===== src/rtl/jtag_bridge_pkg.sv =====
// Shared constants and FSM encoding for the JTAG UART word bridge.
package jtag_bridge_pkg;

  typedef enum logic [1:0] {
    S_IDLE    = 2'd0,
    S_RD_DATA = 2'd1,
    S_RD_CTRL = 2'd2,
    S_WR_CHAR = 2'd3
  } state_t;

  // Avalon register map of the JTAG UART core.
  localparam logic DATA_REG = 1'b0;
  localparam logic CTRL_REG = 1'b1;

  // Data register: RVALID flag; control register: WSPACE field.
  localparam int RVALID_BIT = 15;
  localparam int WSPACE_HI  = 31;
  localparam int WSPACE_LO  = 16;

endpackage


===== src/rtl/jtag_word_bridge_if.sv =====
// Avalon-MM master port toward the JTAG UART core.
interface jtag_word_bridge_if;
  logic        av_address_o;
  logic        av_chipselect_o;
  logic        av_read_o;
  logic        av_write_o;
  logic [31:0] av_writedata_o;
  logic [31:0] av_readdata_i;
  logic        av_waitrequest_i;

  modport master (
    output av_address_o, av_chipselect_o, av_read_o, av_write_o, av_writedata_o,
    input  av_readdata_i, av_waitrequest_i
  );

  modport slave (
    input  av_address_o, av_chipselect_o, av_read_o, av_write_o, av_writedata_o,
    output av_readdata_i, av_waitrequest_i
  );
endinterface


===== src/rtl/word_fifo.sv =====
// Synchronous show-ahead 32-bit FIFO with registered full/empty flags.
module word_fifo #(
  parameter int DEPTH = 16
) (
  input  logic                     clock_i,
  input  logic                     reset_i,
  input  logic                     push,
  input  logic [31:0]              push_data,
  input  logic                     pop,
  output logic [31:0]              head,
  output logic [$clog2(DEPTH):0]   count,
  output logic                     full,
  output logic                     empty
);
  localparam int AW = $clog2(DEPTH);
  localparam int CW = AW + 1;
  localparam logic [CW-1:0] FULL_CNT = CW'(DEPTH);

  logic [31:0]   mem [DEPTH];
  logic [AW-1:0] rd_ptr, wr_ptr;
  logic [CW-1:0] count_q, count_d;
  logic          full_q, empty_q;
  logic          push_ok, pop_ok;

  // Pop needs data; push needs room, or a same-cycle pop freeing a slot.
  assign pop_ok  = pop && !empty_q;
  assign push_ok = push && (!full_q || pop_ok);
  assign count_d = count_q + CW'(push_ok) - CW'(pop_ok);

  // Storage array, no reset so it can map to RAM.
  always_ff @(posedge clock_i) begin
    if (push_ok) mem[wr_ptr] <= push_data;
  end

  // Pointers, occupancy and registered flags.
  always_ff @(posedge clock_i) begin
    if (reset_i) begin
      rd_ptr  <= '0;
      wr_ptr  <= '0;
      count_q <= '0;
      full_q  <= 1'b0;
      empty_q <= 1'b1;
    end else begin
      if (push_ok) wr_ptr <= wr_ptr + 1'b1;
      if (pop_ok)  rd_ptr <= rd_ptr + 1'b1;
      count_q <= count_d;
      full_q  <= (count_d == FULL_CNT);
      empty_q <= (count_d == '0);
    end
  end

  // Head reads as zero while empty so stale RAM never leaks out.
  assign head  = empty_q ? '0 : mem[rd_ptr];
  assign count = count_q;
  assign full  = full_q;
  assign empty = empty_q;

endmodule


===== src/rtl/jtag_word_bridge.sv =====
// Packs UART RX characters into 32-bit words and unpacks TX words into
// characters, little-endian, by polling the JTAG UART over Avalon-MM.
module jtag_word_bridge
  import jtag_bridge_pkg::*;
#(
  parameter int DEPTH = 16
) (
  input  logic               clock_i,
  input  logic               reset_i,
  jtag_word_bridge_if.master av,
  output logic               rx_empty_o,
  output logic [31:0]        rx_data_o,
  input  logic               rx_read_i,
  output logic               tx_full_o,
  input  logic               tx_write_i,
  input  logic [31:0]        tx_data_i,
  output logic               overflow_o
);
  localparam int CW = $clog2(DEPTH) + 1;
  localparam logic [CW-1:0] DEPTH_CNT = CW'(DEPTH);

  state_t        state_q, state_d;
  logic [1:0]    rx_idx_q, rx_idx_d;
  logic [1:0]    tx_idx_q, tx_idx_d;
  logic [2:0]    credit_q, credit_d;
  logic          rr_q, rr_d;
  logic [23:0]   rx_word_q, rx_word_d;
  logic          rx_push, tx_pop;
  logic [31:0]   rx_push_data, tx_head;
  logic [CW-1:0] rx_count, tx_count_unused;
  logic          rx_full_unused, tx_empty;
  logic          rx_ok, tx_ok;
  logic [2:0]    room;
  logic [15:0]   wspace;
  logic [7:0]    rd_char;
  logic          overflow_q;
  logic          unused_rd;

  assign unused_rd = ^av.av_readdata_i[14:8];

  word_fifo #(.DEPTH(DEPTH)) u_rx_fifo (
    .clock_i   (clock_i),
    .reset_i   (reset_i),
    .push      (rx_push),
    .push_data (rx_push_data),
    .pop       (rx_read_i),
    .head      (rx_data_o),
    .count     (rx_count),
    .full      (rx_full_unused),
    .empty     (rx_empty_o)
  );

  word_fifo #(.DEPTH(DEPTH)) u_tx_fifo (
    .clock_i   (clock_i),
    .reset_i   (reset_i),
    .push      (tx_write_i),
    .push_data (tx_data_i),
    .pop       (tx_pop),
    .head      (tx_head),
    .count     (tx_count_unused),
    .full      (tx_full_o),
    .empty     (tx_empty)
  );

  // RX may only be polled while a full slot is guaranteed for the word in
  // progress: a data-register read consumes the character irrecoverably.
  assign rx_ok   = rx_count < DEPTH_CNT;
  assign tx_ok   = !tx_empty;
  assign room    = 3'd4 - {1'b0, tx_idx_q};
  assign wspace  = av.av_readdata_i[WSPACE_HI:WSPACE_LO];
  assign rd_char = av.av_readdata_i[7:0];

  // Next-state, lane packing/unpacking and FIFO strobes.
  always_comb begin
    state_d      = state_q;
    rx_idx_d     = rx_idx_q;
    tx_idx_d     = tx_idx_q;
    credit_d     = credit_q;
    rr_d         = rr_q;
    rx_word_d    = rx_word_q;
    rx_push      = 1'b0;
    rx_push_data = {rd_char, rx_word_q};
    tx_pop       = 1'b0;
    unique case (state_q)
      S_IDLE: begin
        if (rx_ok && tx_ok) state_d = rr_q ? S_RD_CTRL : S_RD_DATA;
        else if (rx_ok)     state_d = S_RD_DATA;
        else if (tx_ok)     state_d = S_RD_CTRL;
      end
      S_RD_DATA: begin
        if (!av.av_waitrequest_i) begin
          state_d = S_IDLE;
          rr_d    = ~rr_q;
          if (av.av_readdata_i[RVALID_BIT]) begin
            rx_idx_d = rx_idx_q + 2'd1;
            unique case (rx_idx_q)
              2'd0:    rx_word_d[7:0]   = rd_char;
              2'd1:    rx_word_d[15:8]  = rd_char;
              2'd2:    rx_word_d[23:16] = rd_char;
              default: rx_push          = 1'b1;
            endcase
          end
        end
      end
      S_RD_CTRL: begin
        if (!av.av_waitrequest_i) begin
          credit_d = (wspace < {13'd0, room}) ? wspace[2:0] : room;
          if (credit_d != 3'd0) begin
            state_d = S_WR_CHAR;
          end else begin
            state_d = S_IDLE;
            rr_d    = ~rr_q;
          end
        end
      end
      S_WR_CHAR: begin
        if (!av.av_waitrequest_i) begin
          credit_d = credit_q - 3'd1;
          tx_idx_d = tx_idx_q + 2'd1;
          tx_pop   = (tx_idx_q == 2'd3);
          if (credit_d == 3'd0) begin
            state_d = S_IDLE;
            rr_d    = ~rr_q;
          end
        end
      end
      default: state_d = S_IDLE;
    endcase
  end

  // FSM state and word-assembly registers.
  always_ff @(posedge clock_i) begin
    if (reset_i) begin
      state_q   <= S_IDLE;
      rx_idx_q  <= '0;
      tx_idx_q  <= '0;
      credit_q  <= '0;
      rr_q      <= 1'b0;
      rx_word_q <= '0;
    end else begin
      state_q   <= state_d;
      rx_idx_q  <= rx_idx_d;
      tx_idx_q  <= tx_idx_d;
      credit_q  <= credit_d;
      rr_q      <= rr_d;
      rx_word_q <= rx_word_d;
    end
  end

  // Avalon outputs are registered from the next state, so they rise with
  // the access state, hold through waitrequest and drop the cycle after.
  always_ff @(posedge clock_i) begin
    if (reset_i) begin
      av.av_address_o    <= DATA_REG;
      av.av_chipselect_o <= 1'b0;
      av.av_read_o       <= 1'b0;
      av.av_write_o      <= 1'b0;
      av.av_writedata_o  <= '0;
    end else begin
      av.av_address_o    <= (state_d == S_RD_CTRL) ? CTRL_REG : DATA_REG;
      av.av_chipselect_o <= (state_d != S_IDLE);
      av.av_read_o       <= (state_d == S_RD_DATA) || (state_d == S_RD_CTRL);
      av.av_write_o      <= (state_d == S_WR_CHAR);
      av.av_writedata_o  <= (state_d == S_WR_CHAR) ?
                            {24'd0, tx_head[{tx_idx_d, 3'b000} +: 8]} : 32'd0;
    end
  end

  // Sticky flag for TX words dropped because the FIFO had no room.
  always_ff @(posedge clock_i) begin
    if (reset_i) overflow_q <= 1'b0;
    else if (tx_write_i && tx_full_o && !tx_pop) overflow_q <= 1'b1;
  end

  assign overflow_o = overflow_q;

endmodule


===== src/flat_wrapper.sv =====
// flat-port wrapper written by rule: the top's interface ports become plain ports
module jtag_word_bridge_flat import jtag_bridge_pkg::*;
#(
  parameter int DEPTH = 16
)
  (clock_i, reset_i, rx_empty_o, rx_data_o, rx_read_i, tx_full_o, tx_write_i, tx_data_i, overflow_o, av_av_address_o, av_av_chipselect_o, av_av_read_o, av_av_write_o, av_av_writedata_o, av_av_readdata_i, av_av_waitrequest_i);
  jtag_word_bridge_if av_i ();
  input  logic clock_i;
  input  logic reset_i;
  output logic rx_empty_o;
  output logic [31:0] rx_data_o;
  input  logic rx_read_i;
  output logic tx_full_o;
  input  logic tx_write_i;
  input  logic [31:0] tx_data_i;
  output logic overflow_o;
  output wire logic [$bits(av_i.av_address_o)-1:0] av_av_address_o;
  output wire logic [$bits(av_i.av_chipselect_o)-1:0] av_av_chipselect_o;
  output wire logic [$bits(av_i.av_read_o)-1:0] av_av_read_o;
  output wire logic [$bits(av_i.av_write_o)-1:0] av_av_write_o;
  output wire logic [$bits(av_i.av_writedata_o)-1:0] av_av_writedata_o;
  input wire logic [$bits(av_i.av_readdata_i)-1:0] av_av_readdata_i;
  input wire logic [$bits(av_i.av_waitrequest_i)-1:0] av_av_waitrequest_i;
  assign av_av_address_o = av_i.av_address_o;
  assign av_av_chipselect_o = av_i.av_chipselect_o;
  assign av_av_read_o = av_i.av_read_o;
  assign av_av_write_o = av_i.av_write_o;
  assign av_av_writedata_o = av_i.av_writedata_o;
  assign av_i.av_readdata_i = av_av_readdata_i;
  assign av_i.av_waitrequest_i = av_av_waitrequest_i;
  jtag_word_bridge #(.DEPTH(DEPTH)) u_core (.clock_i(clock_i), .reset_i(reset_i), .av(av_i), .rx_empty_o(rx_empty_o), .rx_data_o(rx_data_o), .rx_read_i(rx_read_i), .tx_full_o(tx_full_o), .tx_write_i(tx_write_i), .tx_data_i(tx_data_i), .overflow_o(overflow_o));
endmodule

===== config.mk =====
export PLATFORM = asap7
export DESIGN_NAME = jtag_word_bridge_flat
export DESIGN_NICKNAME = d
export VERILOG_FILES = /design/src/rtl/jtag_bridge_pkg.sv /design/src/rtl/jtag_word_bridge_if.sv /design/src/rtl/word_fifo.sv /design/src/rtl/jtag_word_bridge.sv /design/src/flat_wrapper.sv
export SDC_FILE = /design/constraint.sdc
export NUM_CORES = 1
export LEC_CHECK = 0
export BUFFER_PORTS_ARGS = -buffer_cell BUFx2_ASAP7_75t_R
export CORE_MARGIN = 0.5
export CORE_UTILIZATION = 63
export CORNER = TC
export DETAILED_ROUTE_END_ITERATION = 6
export PLACE_DENSITY = 0.85
export SLEW_MARGIN = 20
export SYNTH_ARGS = -nofsm -noshare
export SYNTH_HDL_FRONTEND = slang
export SYNTH_SLANG_ARGS = --single-unit

===== constraint.sdc =====
# times in ps, capacitances in fF
create_clock -name clock_i -period 590 [get_ports clock_i]
set_input_delay 118 -clock clock_i [delete_from_list [all_inputs] [get_ports clock_i]]
set_output_delay 118 -clock clock_i [all_outputs]
set_load 3 [all_outputs]

==> flow_summary.yaml, run 1 <==
yosys:
  ys_seq_area_share_pct: 42.7
  synth-seq-cells: 1109
  synth_comb_area_leader: "compound AO/OA/AOI/OAI gates"
  synthSimpleGateAreaFrac_pct: 24.2
  yosys.cell_types.count: 41
  synth_area_leaders: "DFFHQNx1, NAND2x1, AO21x1"
  synth_xor_area_share_pct: 0.403
  async_flop_share_pct: 0
  synth_area_um2: 757
  netlist.area_leader.share_pct: 42.7
  yosys_warnings: 1
  synth_compound_area_share_pct: 24.3
  synth-main-ff-cell: "DFFHQNx1"
  yosys.area.top_type: "DFFHQNx1"
  synthAdderAreaFrac_pct: 0.0539
  syn_avg_cell_area_um2: 0.129
  netlist_instances: 5859
global_routing:
  gr-usage-all-layers_pct: 14.0
  overflow: 0
  grt_pass1_wl_mm: 23.1
  grt_pass1_vias: 43700
  grt_max_degree: 111
clock_network:
  cts_buffers: 57
  cts-root-buf: "BUFx8"
  postCtsHoldBufs: 0
  tritoncts: "done"
  clk_pin_slew_ps: 20
  clockBufferDepth: 3
  htreeDepth: 2
  clock-sinks: 1109
  clk_latency_ps: 115
run_status:
  violations: "slew limit, setup timing"
  status: "finished, violations left"
run:
  max_cap_violations: 0
placed_design:
  placed_area_um2: 743
  dpl.hpwl_mm: 8.85
  port_buffers: 108
  finalWeightedCongestion: 0.562
timing:
  max_slew_margin_pct: -10.6
  rsz0062_at_grt: "true"
  fin_crit_sh_pct: 104
  setup_viol: 9
  fmax_mhz: 1620
  finalCriticalPeriod_ps: 616
  finalClockSkew_ps: 16.3
  setup_slack_ps: -25.5
  hold_ws_ps: 46.0
  worst_pin_slew_ps: 354
  drv_slew: 25
  timing_hold_violations_final: 0
final_layout:
  fin_area_um2: 773
  final_cell_mix: "DFFHQNx1, NAND2x1, AO21x1"
  fillCellCount: 5762
  ff_latch_area_um2: 324
  drive_gt1_share_pct: 27.7
  num_antenna_cells: 0
  multi_input_area_um2: 371
  syn_to_final_growth_pct: 2.18
  nets: 5672
  layout_commonest_cell: "DFFHQNx1"
  final_core_util_pct: 64.6
setup_path:
  worstSetupEndpointType: "output port"
  r2r_start: "u_core.state_q[1]"
  cp.arrival_ps: 498
  slowest_delay_ps: 75
  cp_cell_sequence: "BUFx6f, OR3x1, OA211x2, OA21x2, BUFx2"
  critical_path.slowest_cell: "DFFHQNx3"
  crit_family: "flip-flops"
  path_class: "reg -> out"
  path_max_fanout: 80
  r2r_cells: 7
  cp-start-kind: "flip-flop"
  worstReg2RegEnd: "u_core.u_rx_fifo.mem[10][17]"
  path_buf_inv: 2
  r2r_slack_ps: 120
  worst_ep_required_time_ps: 472
detailed_routing:
  avgRoutedWirePerCell_um: 2.57
  wl_m3_mm: 7.99
  vias: 49000
  ant_nets: 0
  wl_m4_mm: 1.86
  drc_errors: 0
  m2_length_mm: 5.21
  first_iter_violations: 1296
  viasPerCell: 8.22
  routed_wl_mm: 15.3
  detailedRoute.firstPassIterationCount: 5
floorplanning:
  fp.dieArea_um2: 1270
  placeableCoreArea_um2: 1200
  io_pins: 140
  fp-row-count: 128
  fp.dieH_um: 35.7
  initial_utilization_pct: 63.3
  die_w_um: 35.7
pwr:
  ir_worst_vdd_uv: 3590
  pwr_density_cell_nw_per_um2: 6820
  p_leak_nw: 794
worst_hold_path:
  min-delay-start: "tx_data_i[7]"
  holdPathEnd: "u_core.u_tx_fifo.mem[4][7]"
  hp-class: "in -> reg"
  whs_path_depth: 2
-- worst max path at each step --
stage	depth (start not counted)	startpoint	end
6_report	5	flip-flop	rx_data_o[10]
3_3_place_gp	11	av_av_waitrequest_i	u_core.u_tx_fifo.empty
4_1_cts	6	flip-flop	rx_data_o[10]
3_5_place_dp	11	av_av_waitrequest_i	u_core.u_tx_fifo.empty
5_1_grt	5	flip-flop	rx_data_o[1]
2_1_floorplan	12	av_av_waitrequest_i	u_core.u_tx_fifo.empty
-- state kept, by name, indices dropped and copies added, names as in the netlist, 2 cells and up, named ones only --
| register | flops |
|---|---|
| u_core.u_rx_fifo.mem | 512 |
| u_core.u_tx_fifo.mem | 512 |
| u_core.rx_word_q | 24 |
| u_core.av.av_writedata_o | 8 |
| u_core.u_rx_fifo.count | 5 |
| u_core.u_tx_fifo.count | 5 |
| u_core.u_rx_fifo.rd_ptr | 4 |
| u_core.u_rx_fifo.wr_ptr | 4 |
| u_core.u_tx_fifo.rd_ptr | 4 |
| u_core.u_tx_fifo.wr_ptr | 4 |
| u_core.credit_q | 3 |
| u_core.rx_idx_q | 2 |
| u_core.state_q | 2 |
| u_core.tx_idx_q | 2 |
-- synth_stat cells (33+ instances only) --
library cell	n
NAND2x1	849
AOI21x1	234
BUFx3	76
DFFHQNx1	1109
INVx1	403
OA21x2	354
AND2x4	82
OA211x2	419
AO21x1	593
BUFx2	443
OAI21x1	54
OR3x1	131
AND2x2	254
OR4x1	33
AND3x1	63
AO33x2	56
NOR2x1	541
-- area by class of cell --
| class | count | share of cell area, % |
|---|---|---|
| inverters | 404 | 2.31 |
| flip-flops and latches | 1109 | 41.8 |
| repair buffers | 224 | 3.12 |
| clock buffers | 94 | 3.17 |
| tie cells | 24 | 0.136 |
| multi-input cells | 3781 | 48.0 |
| clock inverters | 10 | 0.215 |
| well taps | 321 | 1.21 |
-- cell families after synthesis --
kind of cell | after synthesis
XOR/XNOR | 19
flip-flops | 1109
adder cells (fa/ha/maj) | 2
AO/OA/AOI/OAI | 1741
AND/OR/NAND/NOR | 2019
other | 1
buffers and inverters | 968
-- metrics by stage --
stage	instances	power [mW]	worst slack (ps)	setup TNS, ps
detailed placement	5846	3.66	76.6	0
global placement	5846	3.65	80.8	0
finish	5967	5.28	-25.5	-161
floorplan	5882	3.53	102	0
CTS	5952	5.25	-1.60	-2.49
global route	5967	5.38	-13.7	-97.7
-- per-layer routing --
layer  vias up  track usage [%]  part of all wire (%)
M7           -                0                     0
M6           0                0                     0
M5           0             1.82                   1.7
M4         266             2.40                    12
M3        3082             31.1                    52
M2       26800             32.2                    34
M1       18800                -                     -
-- report_power, final --
part	internal [mW]	switching (mW)
logic	0.522	0.452
registers	2.49	0.152
clock network	0.880	0.777
-- what timing repair did --
action | 4_1_cts | 5_1_grt
cloned | 0 | 5
setup buffers | 2 | 10
resized for setup | 3 | 43
endpoints found under the setup margin | 29 | 27
pin swaps | 1 | 25
No activity file was read; power rests on OpenSTA's default activity.
==> inputs of run 2 (changes only) <==
--- a/config.mk
+++ b/config.mk
@@ -11,6 +11,8 @@
 export CORNER = TC
 export DETAILED_ROUTE_END_ITERATION = 6
 export PLACE_DENSITY = 0.85
+export RECOVER_POWER = 100
+export SKIP_CTS_REPAIR_TIMING = 1
 export SLEW_MARGIN = 20
 export SYNTH_ARGS = -nofsm -noshare
 export SYNTH_HDL_FRONTEND = slang
==> run 2 against run 1 <==
Net effect: the flow still finishes with violations (slew limit, setup timing); utilization decreased by 0.53 points; hold slack got worse by 0.72 ps; sequential share of layout area increased by 0.34 points; flip-flop and latch count did not move; combinational power is essentially flat; die area unchanged; count of clock-buffer cells in the layout unchanged; highest routed layer is now M6.
==> flow_summary.yaml, run 2 (synthesis results as in run 1) <==
clock_network:
  clock-sinks: 1109
  clockBufferDepth: 3
  tritoncts: "done"
  clk_pin_slew_ps: 21
  cts_buffers: 57
  htreeDepth: 2
  clk_latency_ps: 116
  cts-root-buf: "BUFx8"
detailed_routing:
  first_iter_violations: 1347
  avgRoutedWirePerCell_um: 2.56
  routed_wl_mm: 15.3
  wl_m4_mm: 1.79
  m2_length_mm: 5.24
  ant_nets: 0
  wl_m3_mm: 7.98
  viasPerCell: 8.19
  vias: 48900
  drc_errors: 0
  detailedRoute.firstPassIterationCount: 5
floorplanning:
  die_w_um: 35.7
  initial_utilization_pct: 63.3
  placeableCoreArea_um2: 1200
  fp.dieArea_um2: 1270
  fp.dieH_um: 35.7
  fp-row-count: 128
  io_pins: 140
placed_design:
  dp_cells: 5846
  port_buffers: 108
  dpl.hpwl_mm: 8.85
  placed_area_um2: 743
  dp_slack_ps: 76.6
  finalWeightedCongestion: 0.562
timing:
  rsz0062_at_grt: "true"
  worst_pin_slew_ps: 365
  finalCriticalPeriod_ps: 605
  timing_hold_violations_final: 0
  setup_viol: 6
  fmax_mhz: 1650
  drv_slew: 390
  finalClockSkew_ps: 16.5
  setup_slack_ps: -14.8
  setup-tns-final_ps: -42.3
  fin_crit_sh_pct: 103
  max_slew_margin_pct: -14.0
  hold_ws_ps: 45.3
setup_path:
  cp-start-kind: "flip-flop"
  cp.arrival_ps: 487
  worstSetupEndpointType: "output port"
  worst_ep_required_time_ps: 472
  path_max_fanout: 64
  path_class: "reg -> out"
pwr:
  ir_worst_vdd_uv: 3580
  finalPower_mw: 5.28
  pwr_density_cell_nw_per_um2: 6890
  p_leak_nw: 774
final_layout:
  layout_commonest_cell: "DFFHQNx1"
  fin_area_um2: 767
  final_core_util_pct: 64.1
  syn_to_final_growth_pct: 1.34
  nets: 5674
  reg_top3: "u_core.u_rx_fifo.mem: 512 flops, u_core.u_tx_fifo.mem: 512 flops, u_core.rx_word_q: 24 flops"
  drive_gt1_share_pct: 27.5
  num_antenna_cells: 0
  final_cell_mix: "DFFHQNx1, NAND2x1, AO21x1"
  layoutNonFillerInstCount: 5969
global_routing:
  overflow: 0
  gr-usage-all-layers_pct: 14.0
  grt_pass1_wl_mm: 23.1
  grt_max_degree: 111
  grt_pass1_vias: 43600
run_status:
  status: "finished, violations left"
  violations: "slew limit, setup timing"
run:
  max_cap_violations: 0
worst_hold_path:
  hp-class: "in -> reg"
==> run 2: cell types whose count changed in the layout (fill, tap and decap cells not counted), moves of 8 or more <==
| cell | previous run | this run |
|---|---|---|
| AND2x2 | 249 | 299 |
| AND2x4 | 87 | 37 |
| BUFx2 | 112 | 173 |
| BUFx3 | 64 | 35 |
| BUFx6f | 34 | 6 |
| OR4x1 | 33 | 41 |
| OR4x2 | 8 | 0 |
==> run 2: worst paths after layout <==
path	start	end	slack, ps	cells past startpoint
min	tx_data_i[7]	u_core.u_tx_fifo.mem[1][7]	45	2
min reg2reg	u_core.u_rx_fifo.mem[3][0]	u_core.u_rx_fifo.mem[3][0]	52	1
max	flip-flop	rx_data_o[18]	-15	8
max reg2reg	flip-flop	u_core.av.av_writedata_o[6]	16	6
==> run 2: per-layer routing <==
layer | global-route usage [%] | vias up | share of wire [%]
M1 | - | 18900 | -
M2 | 32.3 | 26800 | 34
M3 | 31.0 | 2916 | 52
M4 | 2.38 | 252 | 12
M5 | 1.86 | 2 | 1.8
M6 | 0 | 0 | 0.0065
M7 | 0 | - | 0
==> run 2: critical path: stages, from the launching register on <==
cell and delay, ps:
DFFHQNx3 77, BUFx12f 26, BUFx3 19, BUFx10 27, OA211x2 57, OR3x1 29
OA211x2 39, OA21x2 25, BUFx2 24
==> run 2: cell type report <==
| type | instances | area [um2] |
|---|---|---|
| fill | 5843 | 429 |
| sequential | 1109 | 324 |
| timing repair buffer | 226 | 21.1 |
| tap | 321 | 9.36 |
| clock inverter | 10 | 1.66 |
| multi-input combinational | 3781 | 368 |
| clock buffer | 94 | 24.5 |
| tie | 24 | 1.05 |
| inverter | 404 | 17.8 |
==> run 2: power by group <==
part | internal, mW | leakage, nW | switching (mW)
registers | 2.49 | 240 | 0.152
logic | 0.526 | 494 | 0.451
clock network | 0.880 | 39.3 | 0.778
==> inputs of run 3 (changes only) <==
--- a/config.mk
+++ b/config.mk
@@ -7,11 +7,12 @@
 export LEC_CHECK = 0
 export BUFFER_PORTS_ARGS = -buffer_cell BUFx2_ASAP7_75t_R
 export CORE_MARGIN = 0.5
-export CORE_UTILIZATION = 63
+export CORE_UTILIZATION = 33
 export CORNER = TC
 export DETAILED_ROUTE_END_ITERATION = 6
-export PLACE_DENSITY = 0.85
+export PLACE_DENSITY = 0.53
 export RECOVER_POWER = 100
+export SETUP_SLACK_MARGIN = 5.0
 export SKIP_CTS_REPAIR_TIMING = 1
 export SLEW_MARGIN = 20
 export SYNTH_ARGS = -nofsm -noshare
==> run 3 against run 2 <==
Net effect: the flow still finishes with violations (slew limit, setup timing); setup slack worse by 37 ps; clock skew is 1.9 ps lower; utilization is 30 points lower; final cell count is 2.5% higher; clock power is 34% higher; wire length is 16% higher; sequential share of layout area is 0.81 points lower; via count hardly changed; critical path depth is 2 lower; die area is 88% higher; hold slack better by 7.3 ps; critical path type unchanged; largest cell class unchanged; largest power group unchanged; highest routed layer is now M5.
==> flow_summary.yaml, run 3 (synthesis results as in run 1) <==
setup_path:
  worst_ep_required_time_ps: 472
  path_class: "reg -> out"
  slowest_delay_ps: 107
  worstSetupEndpointType: "output port"
  cp_cell_sequence: "BUFx16f, OA211x2, OR3x1, OA211x2, OA21x2, BUFx2"
  path_max_fanout: 88
  cp-start-kind: "flip-flop"
  cp.arrival_ps: 524
  crit_top_cell: "OA211x2"
  critical_path.slowest_cell: "OA211x2"
pwr:
  ir_worst_vdd_uv: 3450
  finalPower_mw: 5.84
  p_int_mw: 4.36
  sw_frac_of_total_pct: 25.4
  power_frac_comb_pct: 16.4
  clkPwrFrac_pct: 38.2
  p_leak_nw: 791
  seq_power_share_pct: 45.4
  pwr_density_cell_nw_per_um2: 7460
  switchingPower_mw: 1.48
run_status:
  violations: "slew limit, setup timing"
  status: "finished, violations left"
global_routing:
  overflow: 0
  gr-usage-all-layers_pct: 8.73
  grt_pass1_vias: 42800
  grt_pass1_wl_mm: 25.9
  grt_max_degree: 101
final_layout:
  fin_area_um2: 782
  drive_gt1_share_pct: 28.0
  final_cell_mix: "DFFHQNx1, NAND2x1, AO21x1"
  nets: 5695
  layout_commonest_cell: "DFFHQNx1"
  syn_to_final_growth_pct: 3.34
  num_antenna_cells: 0
  layoutNonFillerInstCount: 6120
  reg_top3: "u_core.u_rx_fifo.mem: 512 flops, u_core.u_tx_fifo.mem: 512 flops, u_core.rx_word_q: 24 flops"
placed_design:
  dp_cells: 5993
  placed_area_um2: 748
  port_buffers: 108
  dpl.hpwl_mm: 10.3
  dp_slack_ps: 73.7
  finalWeightedCongestion: 0.546
floorplanning:
  initial_utilization_pct: 33.1
  io_pins: 140
  fp.dieH_um: 48.9
  fp-row-count: 177
  die_w_um: 48.9
  placeableCoreArea_um2: 2290
  fp.dieArea_um2: 2390
run:
  max_cap_violations: 0
detailed_routing:
  vias: 48900
  viasPerCell: 7.99
  ant_nets: 0
  avgRoutedWirePerCell_um: 2.90
  routed_wl_mm: 17.8
  drc_errors: 0
  first_iter_violations: 1035
  detailedRoute.firstPassIterationCount: 4
timing:
  setup_viol: 15
  worst_pin_slew_ps: 391
  drv_slew: 258
  rsz0062_at_grt: "true"
  fmax_mhz: 1560
  max_slew_margin_pct: -22.1
  finalClockSkew_ps: 14.5
  fin_crit_sh_pct: 109
  finalCriticalPeriod_ps: 642
  timing_hold_violations_final: 0
  setup_slack_ps: -51.9
  setup-tns-final_ps: -572
clock_network:
  tritoncts: "done"
  cts_buffers: 69
  clk_latency_ps: 102
  clk_pin_slew_ps: 17
  cts-root-buf: "BUFx16f"
  clockBufferDepth: 3
  htreeDepth: 3
  clock-sinks: 1109
worst_hold_path:
  hp-class: "reg -> reg"
-- run 3: final cells by class --
class / count / area (um2)
multi-input cells: 3781 / 368
clock buffers: 103 / 35.1
tie cells: 24 / 1.05
clock inverters: 21 / 4.04
inverters: 404 / 17.8
repair buffers: 235 / 19.7
flip-flops and latches: 1109 / 324
fillers: 10300 / 1500
well taps: 443 / 12.9
-- run 3: metrics by stage --
stage / util [%] / hold slack [ps]
4_1_cts: 34.4 / 40.1
5_1_grt: 34.2 / 53.2
2_1_floorplan: - / 51.2
3_5_place_dp: 32.7 / 52.8
6_report: 34.2 / 52.5
3_3_place_gp: 32.7 / 52.3
-- run 3: worst paths after layout --
path                               startpoint                           to  slack [ps]  cells past startpoint
hold reg to reg   u_core.u_rx_fifo.mem[3][17]  u_core.u_rx_fifo.mem[3][17]          53                      1
setup reg to reg            u_core.state_q[1]  u_core.u_tx_fifo.mem[8][24]          51                      7
hold / removal    u_core.u_rx_fifo.mem[3][17]  u_core.u_rx_fifo.mem[3][17]          53                      1
setup / recovery                    flip-flop                rx_data_o[23]         -52                      6
-- run 3: routing by layer --
metal	track usage, %	wire, um	vias to the layer above	part of all wire (%)
M5	1.27	318	0	1.8
M1	-	-	18900	-
M4	1.62	1170	212	6.6
M2	21.5	7640	27800	43
M7	0	0	-	0
M6	0	0	0	0
M3	18.0	8630	1926	49
-- run 3: critical path: cells and delay by family, from the launching register on --
family                 cells  cell delay (ps)
AOI/OAI and AO/OA          3              170
buffers and inverters      2               57
DFF                        1               81
and+or+nand+nor            1               31
-- run 3: power groups by stage --
stage          clock (mW)  sequential (mW)  combinational [mW]
2_1_floorplan           0             2.69               0.842
3_3_place_gp            0             2.73               0.950
4_1_cts              2.26             2.66               0.954
3_5_place_dp            0             2.73               0.951
6_report             2.23             2.65               0.955
5_1_grt              2.33             2.66                1.00
